--- src/rtl/sccb_write_master.sv ---
// rtl/sccb_write_master.sv - serialises one 32-bit SCCB write frame under a four-phase req/ack handshake
module sccb_write_master #(
   parameter int QTR_DIV = 63
) (
   input  logic        clk_25M,
   input  logic        rst_100,
   input  logic [31:0] cfg_data,
   input  logic        i2c_req,
   output logic        i2c_ack,
   output logic        busy,
   output logic        sclk,
   output logic        sda
);

   localparam int DW = $clog2(QTR_DIV);
   localparam logic [DW-1:0] DIV_LAST = DW'(QTR_DIV - 1);

   typedef enum logic [2:0] {IDLE, START, BITS, STOP, DONE} state_t;

   state_t        state, n_state;
   logic [DW-1:0] div, n_div;
   logic [1:0]    q, n_q;
   logic [3:0]    bit_cnt, n_bit;
   logic [1:0]    byte_cnt, n_byte;
   logic [31:0]   sh, n_sh;
   logic          n_sclk, n_sda, n_ack, n_busy;
   logic          tick;

   assign tick = (div == DIV_LAST);

   // Outputs are computed for the quarter being entered, so every pin change lands on a quarter boundary.
   always_comb begin
      n_state = state;
      n_div   = div;
      n_q     = q;
      n_bit   = bit_cnt;
      n_byte  = byte_cnt;
      n_sh    = sh;
      n_sclk  = sclk;
      n_sda   = sda;
      n_ack   = i2c_ack;
      n_busy  = busy;

      if (state == START || state == BITS || state == STOP) begin
         n_div = tick ? '0 : div + DW'(1);
         if (tick) n_q = q + 2'd1;
      end

      case (state)
         IDLE: begin
            n_sclk = 1'b1;
            n_sda  = 1'b1;
            n_ack  = 1'b0;
            n_busy = 1'b0;
            if (i2c_req) begin
               n_state = START;
               n_sh    = cfg_data;
               n_div   = '0;
               n_q     = '0;
               n_bit   = '0;
               n_byte  = '0;
               n_busy  = 1'b1;
            end
         end
         START: begin
            if (tick) begin
               if (q == 2'd1) n_sda = 1'b0;
               if (q == 2'd3) begin
                  n_state = BITS;
                  n_sclk  = 1'b0;
                  n_sda   = sh[31];
                  n_sh    = {sh[30:0], 1'b0};
               end
            end
         end
         BITS: begin
            if (tick) begin
               if (q == 2'd1) n_sclk = 1'b1;
               if (q == 2'd3) begin
                  n_sclk = 1'b0;
                  if (bit_cnt == 4'd8) begin
                     n_bit = '0;
                     if (byte_cnt == 2'd3) begin
                        n_state = STOP;
                        n_sda   = 1'b0;
                     end else begin
                        n_byte = byte_cnt + 2'd1;
                        n_sda  = sh[31];
                        n_sh   = {sh[30:0], 1'b0};
                     end
                  end else begin
                     n_bit = bit_cnt + 4'd1;
                     // Slot 8 of each byte is the don't-care bit, held high.
                     if (bit_cnt == 4'd7) begin
                        n_sda = 1'b1;
                     end else begin
                        n_sda = sh[31];
                        n_sh  = {sh[30:0], 1'b0};
                     end
                  end
               end
            end
         end
         STOP: begin
            if (tick) begin
               if (q == 2'd1) n_sclk = 1'b1;
               if (q == 2'd2) n_sda = 1'b1;
               if (q == 2'd3) begin
                  n_state = DONE;
                  n_ack   = 1'b1;
               end
            end
         end
         DONE: begin
            n_sclk = 1'b1;
            n_sda  = 1'b1;
            n_ack  = 1'b1;
            if (!i2c_req) begin
               n_state = IDLE;
               n_ack   = 1'b0;
               n_busy  = 1'b0;
            end
         end
         default: n_state = IDLE;
      endcase
   end

   always_ff @(posedge clk_25M) begin
      if (rst_100) begin
         state    <= IDLE;
         div      <= '0;
         q        <= '0;
         bit_cnt  <= '0;
         byte_cnt <= '0;
         sh       <= '0;
         sclk     <= 1'b1;
         sda      <= 1'b1;
         i2c_ack  <= 1'b0;
         busy     <= 1'b0;
      end else begin
         state    <= n_state;
         div      <= n_div;
         q        <= n_q;
         bit_cnt  <= n_bit;
         byte_cnt <= n_byte;
         sh       <= n_sh;
         sclk     <= n_sclk;
         sda      <= n_sda;
         i2c_ack  <= n_ack;
         busy     <= n_busy;
      end
   end

endmodule
--- config.mk ---
export PLATFORM = asap7
export DESIGN_NAME = sccb_write_master
export DESIGN_NICKNAME = d
export VERILOG_FILES = /design/src/rtl/sccb_write_master.sv
export SDC_FILE = /design/constraint.sdc
export NUM_CORES = 1
export LEC_CHECK = 0
export BUFFER_PORTS_ARGS = -buffer_cell BUFx2_ASAP7_75t_R
export CORE_ASPECT_RATIO = 0.9
export CORE_MARGIN = 1
export CORE_UTILIZATION = 55
export CORNER = BC
export DETAILED_ROUTE_END_ITERATION = 6
export PLACE_DENSITY = 0.77
export SLEW_MARGIN = 20
export SYNTH_ARGS = -nofsm -noshare
export SYNTH_HDL_FRONTEND = slang
export SYNTH_SLANG_ARGS = --single-unit
--- constraint.sdc ---
# times in ps, capacitances in fF
create_clock -name clk_25M -period 265 [get_ports clk_25M]
set_input_delay 13.25 -clock clk_25M [delete_from_list [all_inputs] [get_ports clk_25M]]
set_output_delay 13.25 -clock clk_25M [all_outputs]
set_load 2 [all_outputs]
--- asap7_excerpts/config.mk ---
# Some lines of asap7/config.mk
# The design's config.mk overrides what is set with ?=.
export DONT_USE_CELLS          = *x1p*_ASAP7* *xp*_ASAP7*
export DONT_USE_CELLS          += SDF* ICG*
export IO_PLACER_H             ?= M4
export IO_PLACER_V             ?= M5
export MIN_ROUTING_LAYER       ?= M2
export MIN_CLK_ROUTING_LAYER   ?= M4
export MAX_ROUTING_LAYER       ?= M7
--- asap7_excerpts/tech.lef ---
# Some lines of asap7/lef/asap7_tech_1x_201209.lef
LAYER M2
  TYPE ROUTING ;
  DIRECTION HORIZONTAL ;
  WIDTH 0.018 ;
  PITCH 0.045 0.036 ;
END M2
LAYER M3
  TYPE ROUTING ;
  DIRECTION VERTICAL ;
  PITCH 0.036 ;
  WIDTH 0.018 ;
END M3
LAYER M4
  TYPE ROUTING ;
  DIRECTION HORIZONTAL ;
  PITCH 0.048 ;
  WIDTH 0.024 ;
END M4
LAYER M5
  TYPE ROUTING ;
  DIRECTION VERTICAL ;
  PITCH 0.048 ;
  WIDTH 0.024 ;
END M5
LAYER M6
  TYPE ROUTING ;
  DIRECTION HORIZONTAL ;
  PITCH 0.064 ;
  WIDTH 0.032 ;
END M6
LAYER M7
  TYPE ROUTING ;
  DIRECTION VERTICAL ;
  PITCH 0.064 ;
  WIDTH 0.032 ;
  TYPE ROUTING ;
  DIRECTION VERTICAL ;
END M7
# Some lines of asap7/lef/asap7sc7p5t_28_R_1x_220121a.lef
SITE asap7sc7p5t
  CLASS CORE ;
  SIZE 0.054 BY 0.270 ;
END asap7sc7p5t
--- asap7_excerpts/setRC.tcl ---
# Some lines of asap7/setRC.tcl
# Resistance in kohm and capacitance in fF, per um of wire. Final timing uses extracted values instead.
set_layer_rc -layer M2 -resistance 4.62311E-02 -capacitance 1.84542E-01
set_layer_rc -layer M3 -resistance 3.63251E-02 -capacitance 1.53955E-01
set_layer_rc -layer M4 -resistance 2.03083E-02 -capacitance 1.89434E-01
set_layer_rc -layer M5 -resistance 1.93005E-02 -capacitance 1.71593E-01
set_layer_rc -layer M6 -resistance 1.18619E-02 -capacitance 1.76146E-01
set_layer_rc -layer M7 -resistance 1.25311E-02 -capacitance 1.47030E-01
set_wire_rc -signal -resistance 3.23151E-02 -capacitance 1.73323E-01
set_wire_rc -clock -resistance 5.13971E-02 -capacitance 1.44549E-01
--- asap7_excerpts/cells.lib ---
/* Parts of the Liberty data used for synthesis and timing (excerpt, values as in the source). It
   holds, for a selection of cell families, the type with the most instances after synthesis of run
   1. Some cells of the worst setup path after synthesis of run 1 are included. Some of that path's
   arcs have their delay table, with only the index points near the path's slews and loads. The
   other tables are samples, cut to their first index points. All files have the units and
   conditions of the first. Other cells, attributes and tables are omitted. */
/* asap7/lib/NLDM/asap7sc7p5t_INVBUF_RVT_FF_nldm_220122.lib.gz */
library (asap7sc7p5t_INVBUF_RVT_FF_nldm_211120) {
  delay_model : table_lookup;
  capacitive_load_unit (1,ff);
  leakage_power_unit : "1pW";
  time_unit : "1ps";
  voltage_unit : "1V";
  input_threshold_pct_fall : 50;
  input_threshold_pct_rise : 50;
  nom_temperature : 0;
  nom_voltage : 0.77;
  output_threshold_pct_fall : 50;
  output_threshold_pct_rise : 50;
  slew_lower_threshold_pct_fall : 10;
  slew_lower_threshold_pct_rise : 10;
  slew_upper_threshold_pct_fall : 90;
  slew_upper_threshold_pct_rise : 90;
  operating_conditions (PVT_0P77V_0C) {
    process : 1;
    temperature : 0;
    voltage : 0.77;
  }
  lu_table_template (delay_template_7x7_x1) {
    variable_1 : input_net_transition;
    variable_2 : total_output_net_capacitance;
  }
  cell (BUFx2_ASAP7_75t_R) {
    area : 0.0729;
    pin (Y) {
      direction : output;
      function : "A";
      timing () {
        related_pin : "A";
        timing_sense : positive_unate;
        timing_type : combinational;
        cell_rise (delay_template_7x7_x1) {
          index_1 ("20, 40, 80");
          index_2 ("5.76, 11.52, 23.04");
          values ( \
            "23.4934, 31.2509, 46.5124", \
            "27.2907, 35.1222, 50.3904", \
            "32.3042, 40.0777, 55.4388" \
          );
        }
      }
    }
    pin (A) {
      direction : input;
      capacitance : 0.577042;
    }
  }
}
/* asap7/lib/NLDM/asap7sc7p5t_OA_RVT_FF_nldm_211120.lib.gz */
library (asap7sc7p5t_OA_RVT_FF_nldm_211120) {
  lu_table_template (delay_template_7x7_x1) {
    variable_1 : input_net_transition;
    variable_2 : total_output_net_capacitance;
  }
  cell (OAI21x1_ASAP7_75t_R) {
    area : 0.11664;
    pin (Y) {
      direction : output;
      function : "(!A1 * !A2) + (!B)";
      timing () {
        related_pin : "A2";
        timing_sense : negative_unate;
        timing_type : combinational;
        cell_rise (delay_template_7x7_x1) {
          index_1 ("20, 40, 80");
          index_2 ("2.88, 5.76");
          values ( \
            "16.8088, 24.1873", \
            "20.5735, 28.794", \
            "26.2519, 36.0986" \
          );
        }
      }
    }
    pin (A1) {
      direction : input;
      capacitance : 1.23921;
    }
    pin (A2) {
      direction : input;
      capacitance : 1.07892;
    }
    pin (B) {
      direction : input;
      capacitance : 1.37889;
    }
  }
}
/* asap7/lib/NLDM/asap7sc7p5t_SIMPLE_RVT_FF_nldm_211120.lib.gz */
library (asap7sc7p5t_SIMPLE_RVT_FF_nldm_250407) {
  lu_table_template (delay_template_7x7) {
    variable_1 : input_net_transition;
    variable_2 : total_output_net_capacitance;
  }
  cell (NAND2x1_ASAP7_75t_R) {
    area : 0.08748;
    cell_leakage_power : 73.0228;
    leakage_power () {
      value : 73.0228;
    }
    pin (Y) {
      direction : output;
      function : "(!A) + (!B)";
    }
    pin (A) {
      direction : input;
      capacitance : 1.07898;
    }
    pin (B) {
      direction : input;
      capacitance : 1.08055;
    }
  }
  cell (OR2x2_ASAP7_75t_R) {
    area : 0.08748;
    cell_leakage_power : 106.799;
    leakage_power () {
      value : 106.799;
    }
    pin (Y) {
      direction : output;
      function : "(A) + (B)";
    }
    pin (A) {
      direction : input;
      capacitance : 0.574119;
    }
    pin (B) {
      direction : input;
      capacitance : 0.572042;
    }
  }
  cell (OR4x1_ASAP7_75t_R) {
    area : 0.10206;
    pin (Y) {
      direction : output;
      function : "(A) + (B) + (C) + (D)";
      timing () {
        related_pin : "A";
        timing_sense : positive_unate;
        timing_type : combinational;
        cell_fall (delay_template_7x7) {
          index_1 ("20, 40");
          index_2 ("0.72, 1.44");
          values ( \
            "25.4538, 28.3186", \
            "30.3312, 33.297" \
          );
        }
      }
    }
    pin (A) {
      direction : input;
      capacitance : 0.65693;
    }
    pin (B) {
      direction : input;
      capacitance : 0.613645;
    }
    pin (C) {
      direction : input;
      capacitance : 0.612334;
    }
    pin (D) {
      direction : input;
      capacitance : 0.630443;
    }
  }
}
/* asap7/lib/NLDM/asap7sc7p5t_SEQ_RVT_FF_nldm_220123.lib */
library (asap7sc7p5t_SEQ_RVT_FF_nldm_220123) {
  lu_table_template (delay_template_7x7) {
    variable_1 : input_net_transition;
    variable_2 : total_output_net_capacitance;
  }
  power_lut_template (passive_power_template_7x1) {
    variable_1 : input_transition_time;
  }
  cell (DFFHQNx1_ASAP7_75t_R) {
    area : 0.2916;
    leakage_power () {
      value : 150.698;
    }
    pin (QN) {
      direction : output;
      function : "IQN";
      timing () {
        related_pin : "CLK";
        timing_sense : non_unate;
        timing_type : rising_edge;
        cell_fall (delay_template_7x7) {
          index_1 ("5, 10, 20");
          index_2 ("2.88, 5.76, 11.52");
          values ( \
            "41.5655, 50.4255, 65.2031", \
            "43.095, 51.954, 66.7169", \
            "45.8049, 54.6668, 69.46" \
          );
        }
      }
    }
    pin (CLK) {
      direction : input;
      capacitance : 0.52201;
      internal_power () {
        when : "(!D * !QN)";
        fall_power (passive_power_template_7x1) {
          index_1 ("5, 10");
          values ( \
            "0.729938, 0.724046" \
          );
        }
      }
    }
    pin (D) {
      direction : input;
      capacitance : 0.62135;
    }
    ff (IQN,IQNN) {
      clocked_on : "CLK";
      next_state : "!D";
    }
  }
}
Use of the excerpt's cells after synthesis of run 1.
Instances and area: DFFHQNx1 (number 53, total area 15.455 sq um); NAND2x1 (number 46, total area 4.024 sq um); OR2x2 (number 37, total area 3.237 sq um); BUFx2 (number 22, total area 1.604 sq um); OR4x1 (number 9, total area 0.919 sq um); OAI21x1 (number 4, total area 0.467 sq um); other types (26) (number 174, total area 19.873 sq um); total (number 345, total area 45.577 sq um).

Worst setup path after synthesis of run 1, arc by arc. No wires, ideal clock.

Path kind: register -> register. Clock arrival at the launching flip-flop: 0.0 ps.

Arc by arc: DFFHQNx1 (arc CLK -> QN, edges rise -> fall, input slew 0.0 ps, fanout 7, load capacitance 4.79 fF, arc delay 45.9 ps, arrival at the output 45.9 ps); OR4x1 (arc A -> Y, edges fall -> fall, input slew 33.7 ps, fanout 2, load capacitance 1.19 fF, arc delay 30.7 ps, arrival at the output 76.6 ps); OR4x1 (arc D -> Y, edges fall -> fall, input slew 12.8 ps, fanout 6, load capacitance 4.09 fF, arc delay 37.6 ps, arrival at the output 114.3 ps); OAI21x1 (arc A2 -> Y, edges fall -> rise, input slew 26.5 ps, fanout 6, load capacitance 5.12 fF, arc delay 24.0 ps, arrival at the output 138.2 ps); BUFx2 (arc A -> Y, edges rise -> rise, input slew 38.9 ps, fanout 10, load capacitance 6.14 fF, arc delay 27.6 ps, arrival at the output 165.8 ps); AND4x1 (arc B -> Y, edges rise -> rise, input slew 21.8 ps, fanout 1, load capacitance 0.96 fF, arc delay 24.4 ps, arrival at the output 190.3 ps); AOI211x1 (arc B -> Y, edges rise -> fall, input slew 12.0 ps, fanout 1, load capacitance 0.62 fF, arc delay 8.3 ps, arrival at the output 198.6 ps).

Arrival time: 198.6 ps. Data required time: 252.1 ps. Path slack: 53.6 ps.

==> results.yml, run 1 <==
timing:
  max_freq_mhz: 4090
  rsz0062_at_grt: "no"
  relSlewSlack_pct: 70.0
  clock_skew_ps: 5.45
  finalHoldWorstSlack_ps: 2.44
  setup_ws_ps: 20.4
  hold_violations: 0
  setup_violations: 0
  period_minus_slack_ps: 245
  drv_slew: 0
  tns_ps: 0
  fin_crit_sh_pct: 92.3
  worst_pin_slew_ps: 96.1
route:
  wl_per_cell_um: 1.82
  wirelength_um: 802
  viasPerCell: 7.19
  drcViolationCount: 0
  vias: 3164
  drtAntennaViolNets: 0
  drt_iter0_drc: 73
  first_pass_iters: 2
clock_tree:
  cts_tree: "built"
  clock_latency_ps: 46
  clkTransAtPathRegs_ps: 40
  clockBufferDepth: 2
  numCtsBuffers: 5
  cts.sinks: 53
  cts-hold-fix-buffers: 3
  clock-root-buffer: "BUFx2"
  cts.repair.resized: 0
  htree_levels: 2
  postCtsSetupRepairBufs: 0
power_and_ir_drop:
  p_per_area_mw_per_mm2: 31400
  power_switching_mw: 0.641
  p_leak_nw: 31.1
  p_comb_share_pct: 49.5
  p_int_mw: 0.954
  p_sw_share_pct: 40.2
  p_seq_share_pct: 35.2
  p_clk_share_pct: 15.4
  ir_drop_mv: 11.1
global_route:
  grt_max_degree: 64
  grt-ovfl-total: 0
  grt_pass1_wl_um: 1350
  grt_use_total_pct: 8.17
  grt_pass1_vias: 2948
yosys:
  syn_nets: 380
  synth_common_cells: "DFFHQNx1, NAND2x1, OR2x2, AND4x1, AOI211x1"
  ys_types: 32
  synth_area_um2: 45.6
  synth_ff_type: "DFFHQNx1"
  syn-mean-instance-area_um2: 0.132
  synthTopCellsByArea: "DFFHQNx1, AOI211x1, NAND2x1"
  yosysWarningCount: 1
  async_flop_share_pct: 0
  yosysMostFrequentCell: "DFFHQNx1"
  synth_top_area_cell: "DFFHQNx1"
  ys_ff_latch: 53
  syn-instance-count: 345
  synth_top_area_share_pct: 33.9
  seq_area_frac_synth_pct: 33.9
setup_path:
  crit_slowest_cell: "DFFHQNx1"
  cp-start-kind: "register"
  required_ps: 301
  critPathArrivalTime_ps: 281
  crit_chain: "OR4x1 > OR4x1 > OAI21x1 > BUFx6f > AND5x1 > AO21x1"
  path_class: "register to register"
  cpPeakStageDelay_ps: 57
  r2r_start: "q[0]"
  critPathLaunch: "q[0]"
  cp-end-kind: "register"
  cp_common_cell: "OR4x1"
  path_max_fanout: 32
worst_hold_path:
  hp-start: "cfg_data[5]"
  hp-class: "input pin to register"
run:
  cap_violations: 0
final_layout:
  final_util_pct: 63.6
  diodes: 0
  syn_to_final_growth_pct: 11.6
  nNetsFinal: 412
  post-route-cell-area_um2: 50.9
  drive_above_1_share_pct: 33.6
floorplan:
  rows: 31
  die_w_um: 11.6
  die_area_um2: 123
  io_pins: 39
  die_h_um: 10.6
  core_area_um2: 80.0
  start_util_pct: 57.0
run_status:
  outcome: "complete, no violations"
place:
  port-buffer-count: 38
  hpwl_um: 561
  place_area_um2: 49.0
  place_ws_ps: 32.7
  globalplace.congestion: 0.526
==> worst paths after layout <==
check	end	slack (ps)	cells after the start
worst max-delay path	sh[0]	20	6
worst min-delay path	sh[5]	2	4
worst max register to register	sh[0]	20	6
worst min register to register	sh[26]	42	1
==> layout by cell type (no fill, tap or decap), types with 6 or more instances in the layout <==
cell / n
OR4x1: 9
AND3x1: 10
NOR2x1: 6
OR3x1: 8
AND2x2: 11
DFFHQNx1: 53
OR2x2: 37
NAND2x1: 45
AND4x1: 35
OA21x2: 6
BUFx2: 47
AOI211x1: 32
BUFx3: 8
OR5x1: 6
INVx1: 17
AO21x1: 8
==> power by group through the flow <==
stage	Sequential (mW)	Clock [mW]	Combinational, mW
floorplan	0.558	0	0.744
global placement	0.573	0	0.780
detailed placement	0.574	0	0.784
CTS	0.561	0.247	0.790
global route	0.568	0.255	0.830
finish	0.561	0.245	0.789
==> flip-flops by register name, summed over array words and instances (netlist names) <==
| register | cells |
|---|---|
| busy | 1 |
| bit_cnt | 4 |
| sclk | 1 |
| q | 2 |
| state | 3 |
| sda | 1 |
| div | 6 |
| byte_cnt | 2 |
| i2c_ack | 1 |
| sh | 32 |
==> routing by layer <==
metal / vias to the layer above / share of wire (%) / routed length (um) / global-route usage [%]
M7: - / 0 / 0 / 0
M6: 0 / 0 / 0 / 0
M5: 0 / 3.0 / 24 / 2.09
M4: 24 / 7.6 / 61 / 2.25
M3: 144 / 47 / 379 / 15.6
M2: 1693 / 42 / 337 / 19.8
M1: 1303 / - / - / -
==> cells by family after synthesis <==
logic type | synth area share (%)
simple gates | 35.6
compound gates | 21.6
flops | 33.9
buf+inv | 6.81
xor+xnor | 2.11
==> through the flow <==
step / cells / power, mW
floorplan: 345 / 1.30
global placement: 428 / 1.35
detailed placement: 428 / 1.36
CTS: 439 / 1.60
global route: 440 / 1.65
finish: 440 / 1.59
==> final cells by class <==
type / count / area [um2]
Clock buffer: 7 / 1.24
Clock inverter: 1 / 0.350
Fill cell: 428 / 29.1
Inverter: 17 / 0.744
Multi-Input combinational cell: 247 / 27.1
Sequential cell: 53 / 15.5
Tap cell: 62 / 1.81
Timing Repair Buffer: 53 / 4.20
==> worst max-delay path: cells and delay by family (launching register included) <==
kind | cells | cell delay, ps
AND/OR/NAND/NOR | 3 | 107
flip-flops | 1 | 57
AO/OA/AOI/OAI | 2 | 35
buffers and inverters | 1 | 22
(Power assumes the default switching activity.)
==> run 2: changes to the inputs <==
Settings changed: ABC_AREA from default to 1, PLACE_DENSITY 0.77 to 0.76, SLEW_MARGIN 20 to default.
==> run 2 against run 1 <==
Effect of this change:
- the flow now finishes with violations (hold timing)
- clock power is 16% higher
- setup slack worse by 8.9 ps
- design area is 22% higher
- power is 29% higher
- clock skew is 0.20 ps lower
- via count is 17% higher
- global-route usage is 0.36 points lower
- largest power group unchanged
- highest routed layer unchanged
==> results.yml, run 2 <==
global_route:
  grt-ovfl-total: 0
  grt_pass1_vias: 3596
  grt_use_total_pct: 7.81
  grt_max_degree: 64
  grt_pass1_wl_um: 1570
timing:
  setup_violations: 0
  max_freq_mhz: 3940
  period_minus_slack_ps: 253
  fin_crit_sh_pct: 95.7
  drv_slew: 0
  relSlewSlack_pct: 58.6
  finalHoldWorstSlack_ps: -0.300
  hold_violations: 1
  clock_skew_ps: 5.25
  worst_pin_slew_ps: 132
  rsz0062_at_grt: "no"
  tns_ps: 0
final_layout:
  largest_reg_flops: 32
  fill_cells: 513
  diodes: 0
  top_regs: "sh x32, div x6, bit_cnt x4"
  nNetsFinal: 535
  drive_above_1_share_pct: 21.4
  post-route-cell-area_um2: 62.0
  top_register: "sh"
  syn_to_final_growth_pct: 10.8
  final_common_cell: "OAI21x1"
  final_cell_mix: "OAI21x1, BUFx2, INVx1"
yosys:
  synth_top_area_share_pct: 27.6
  synth_top_area_cell: "DFFHQNx1"
  async_flop_share_pct: 0
  syn-mean-instance-area_um2: 0.124
  yosysMostFrequentCell: "OAI21x1"
  seq_area_frac_synth_pct: 27.6
  synth_common_cells: "OAI21x1, INVx1, NAND2x1, DFFHQNx1, AOI21x1"
  synth_ff_type: "DFFHQNx1"
  yosysWarningCount: 1
  syn_nets: 487
  synth_area_um2: 55.9
  ys_types: 30
  synthTopCellsByArea: "DFFHQNx1, OAI21x1, NAND3x1"
  syn-instance-count: 452
  ys_ff_latch: 53
place:
  hpwl_um: 652
  globalplace.congestion: 0.569
  port-buffer-count: 38
  place_area_um2: 58.6
setup_path:
  cpPeakStageDelay_ps: 66
  crit_slowest_cell: "DFFHQNx1"
  path_max_fanout: 32
  critPathArrivalTime_ps: 294
  cp-start-kind: "register"
  worstRegToRegCells: 8
  regToRegEndpoint: "sh[17]"
  endpoint: "sh[17]"
  cp-end-kind: "register"
  path_class: "register to register"
  reg2reg_slack_ps: 12
  r2r_start: "state[0]"
  crit_chain: "NAND2x2 > NOR2x2 > NOR2x2 > INVx2 > AOI21x1 > INVx4 > NAND3x1 > AOI21x1"
  critPathLaunch: "state[0]"
  required_ps: 306
route:
  wl_per_cell_um: 1.58
  first_pass_iters: 4
  vias: 3692
  drtAntennaViolNets: 0
  wirelength_um: 905
  m3_length_um: 441
  wl_m4_um: 56
  wirelength_m2_um: 383
  drcViolationCount: 0
  drt_iter0_drc: 34
  viasPerCell: 6.47
floorplan:
  die_area_um2: 146
  rows: 35
  core_area_um2: 100
  start_util_pct: 55.9
  io_pins: 39
  die_h_um: 11.6
  die_w_um: 12.6
clock_tree:
  cts.sinks: 53
  clockBufferDepth: 2
  cts.repair.resized: 0
  postCtsSetupRepairBufs: 0
  numCtsBuffers: 5
  htree_levels: 2
  clock-root-buffer: "BUFx2"
  clkTransAtPathRegs_ps: 42
  clock_latency_ps: 45
  cts_tree: "built"
power_and_ir_drop:
  p_per_area_mw_per_mm2: 33300
  p_leak_nw: 36.3
  ir_drop_mv: 15.1
run_status:
  violations: "hold timing"
  outcome: "complete, but fails checks"
worst_hold_path:
  hp-class: "input pin to register"
run:
  cap_violations: 0
## run 2: worst min-delay path by stage
stage	slack [ps]	start	end	depth (start not counted)
CTS	0.002	cfg_data[27]	sh[27]	5
global placement	37	byte_cnt[1]	byte_cnt[1]	1
floorplan	24	i2c_req	busy	1
global route	0.1	cfg_data[9]	sh[9]	5
detailed placement	38	byte_cnt[1]	byte_cnt[1]	1
finish	-0.3	cfg_data[9]	sh[9]	5
## run 2: layout make-up
type | instances | area [um2] | area share, %
multi-input cells | 302 | 34.2 | 55.1
flip-flops and latches | 53 | 15.5 | 24.9
repair buffers | 67 | 5.38 | 8.68
inverters | 71 | 3.27 | 5.27
well taps | 70 | 2.04 | 3.29
clock buffers | 8 | 1.68 | 2.70
## run 2: kinds of logic after synthesis
kind of cell	after synthesis	share of synthesized area, %
AO/OA/AOI/OAI	141	29.0
AND/OR/NAND/NOR	157	31.0
buffers and inverters	97	11.3
flip-flops	53	27.6
XOR/XNOR	4	1.15
## run 2: metrics by stage
step | utilization (%) | total power [mW] | instances | worst slack (ps)
after floorplan | - | 1.76 | 452 | 54.5
after detailed placement | 58.6 | 1.78 | 540 | 20.2
after CTS | 61.7 | 2.07 | 567 | 16.5
final | 62.0 | 2.06 | 571 | 11.5
after global placement | 58.6 | 1.77 | 540 | 22.8
after global routing | 62.0 | 2.14 | 571 | 4.11
## run 2: critical path, delay by kind of cell, from the launching register on
| kind | cells | cell delay (ps) |
|---|---|---|
| AND/OR/NAND/NOR | 4 | 96 |
| flip-flops | 1 | 66 |
| AO/OA/AOI/OAI | 2 | 27 |
| buffers and inverters | 2 | 41 |
## run 2: where the power goes
| part | switching, mW | leakage [nW] | internal [mW] | total [mW] |
|---|---|---|---|---|
| logic | 0.857 | 26.1 | 0.394 | 1.25 |
| registers | 0.0726 | 8.60 | 0.454 | 0.527 |
| clock network | 0.107 | 1.59 | 0.178 | 0.285 |
## run 2: timing repair
item,4_1_cts,5_1_grt
setup endpoints to repair,0,0
hold buffers,19,4
endpoints found under the hold margin,20,4
## run 2: layer usage
metal  global-route usage, %  share of wire (%)  up-vias
M1                         -                  -     1547
M2                      18.7                 42     1981
M3                      15.6                 49      135
M4                      1.66                6.2       29
M5                      1.89                2.5        0
M6                         0                  0        0
M7                         0                  0        -
==> run 3: changes to the inputs <==
Settings changed: SLEW_MARGIN from default to 10.
Clock period 265 ps to 281 ps, I/O delays scaled along.
==> run 3 against run 2 <==
Effect of this change:
- the run now ends clean
- cell count fell by 1.2%
- clock skew rose by 0.17 ps
- power fell by 9.1%
- clock-buffer cell count fell by 1
- via count fell by 2.1%
- largest cell class unchanged
- highest routed layer unchanged
==> results.yml, run 3 (synthesized netlist as in run 2, its figures left out) <==
run_status:
  outcome: "complete, no violations"
run:
  cap_violations: 0
clock_tree:
  clockBufferDepth: 2
  cts.repair.resized: 0
  clock-root-buffer: "BUFx2"
  cts_tree: "built"
  htree_levels: 2
  clock_latency_ps: 45
  clkTransAtPathRegs_ps: 39
  numCtsBuffers: 5
  cts.sinks: 53
timing:
  hold_violations: 0
  rsz0062_at_grt: "no"
  finalHoldWorstSlack_ps: 0.275
  relSlewSlack_pct: 58.9
  fin_crit_sh_pct: 96.0
  clock_skew_ps: 5.42
  tns_ps: 0
  drv_slew: 0
  worst_pin_slew_ps: 131
  setup_violations: 0
  max_freq_mhz: 3710
  period_minus_slack_ps: 270
setup_path:
  path_max_fanout: 63
  cp-start-kind: "register"
  required_ps: 316
  cp-end-kind: "register"
  critPathArrivalTime_ps: 304
  path_class: "register to register"
final_layout:
  final_common_cell: "OAI21x1"
  diodes: 0
  top_register: "sh"
  largest_reg_flops: 32
  nNetsFinal: 528
  fill_cells: 517
  top_regs: "sh x32, div x6, bit_cnt x4"
  syn_to_final_growth_pct: 9.05
  final_cells: 564
  final_cell_mix: "OAI21x1, INVx1, BUFx2"
  drive_above_1_share_pct: 20.2
  final_util_pct: 61.0
route:
  viasPerCell: 6.41
  vias: 3615
  drtAntennaViolNets: 0
  wl_per_cell_um: 1.53
  wirelength_um: 863
  drcViolationCount: 0
  first_pass_iters: 4
  drt_iter0_drc: 107
global_route:
  grt-ovfl-total: 0
  grt_max_degree: 64
  grt_use_total_pct: 7.46
  grt_pass1_wl_um: 1490
  grt_pass1_vias: 3478
floorplan:
  start_util_pct: 55.9
  die_area_um2: 146
  rows: 35
  io_pins: 39
  core_area_um2: 100
  die_h_um: 11.6
  die_w_um: 12.6
worst_hold_path:
  hp-class: "input pin to register"
power_and_ir_drop:
  p_per_area_mw_per_mm2: 30700
  p_leak_nw: 35.4
  ir_drop_mv: 10.6
place:
  globalplace.congestion: 0.528
  hpwl_um: 627
  dp_cells: 538
  port-buffer-count: 38
run 3: path summary, 6_finish.rpt:
kind / start / end / slack [ps] / depth (start not counted)
worst max register to register: state[0] / sda / 11 / 8
worst min-delay path: cfg_data[24] / sh[24] / 0.3 / 5
worst max-delay path: state[0] / sda / 11 / 8
worst min register to register: byte_cnt[1] / byte_cnt[1] / 40 / 1
run 3: what timing repair did:
item | CTS | global route
hold buffers | 10 | 8
hold endpoints to repair | 11 | 8
setup buffers | 0 | 0
run 3: per-layer routing:
layer,global-route usage [%],vias to the layer above,routed length (um)
M1,-,1533,-
M2,18.1,1946,374
M3,14.6,110,407
M4,1.85,26,57
M5,1.75,0,23
M6,0,0,0
M7,0,-,0
run 3: worst max-delay path, stage by stage (launching register included):
cell and delay [ps]:
DFFHQNx1 66, NAND2x2 26, NOR2x2 28, NOR2x2 18
BUFx24 24, NOR2x1 24, NAND2x1 13, AOI21x1 9
NAND2x1 11
run 3: layout make-up:
class	count	area, um2	area share (%)
clock inverters	1	0.117	0.191
inverters	71	3.27	5.36
well taps	70	2.04	3.35
multi-input cells	302	34.2	56.0
flip-flops and latches	53	15.5	25.3
clock buffers	7	1.04	1.70
repair buffers	60	4.90	8.03
run 3: power breakdown:
part	switching (mW)	internal, mW	total (mW)
sequential	0.0680	0.428	0.496
clock	0.100	0.100	0.201
combinational	0.802	0.374	1.18
run 3: stage by stage:
step,power [mW],instance area (um2),setup slack [ps]
2_1_floorplan,1.66,55.9,70.5
3_3_place_gp,1.67,58.5,38.3
3_5_place_dp,1.68,58.5,33.1
4_1_cts,1.88,60.4,34.5
5_1_grt,1.94,61.0,7.34
6_report,1.87,61.0,11.3
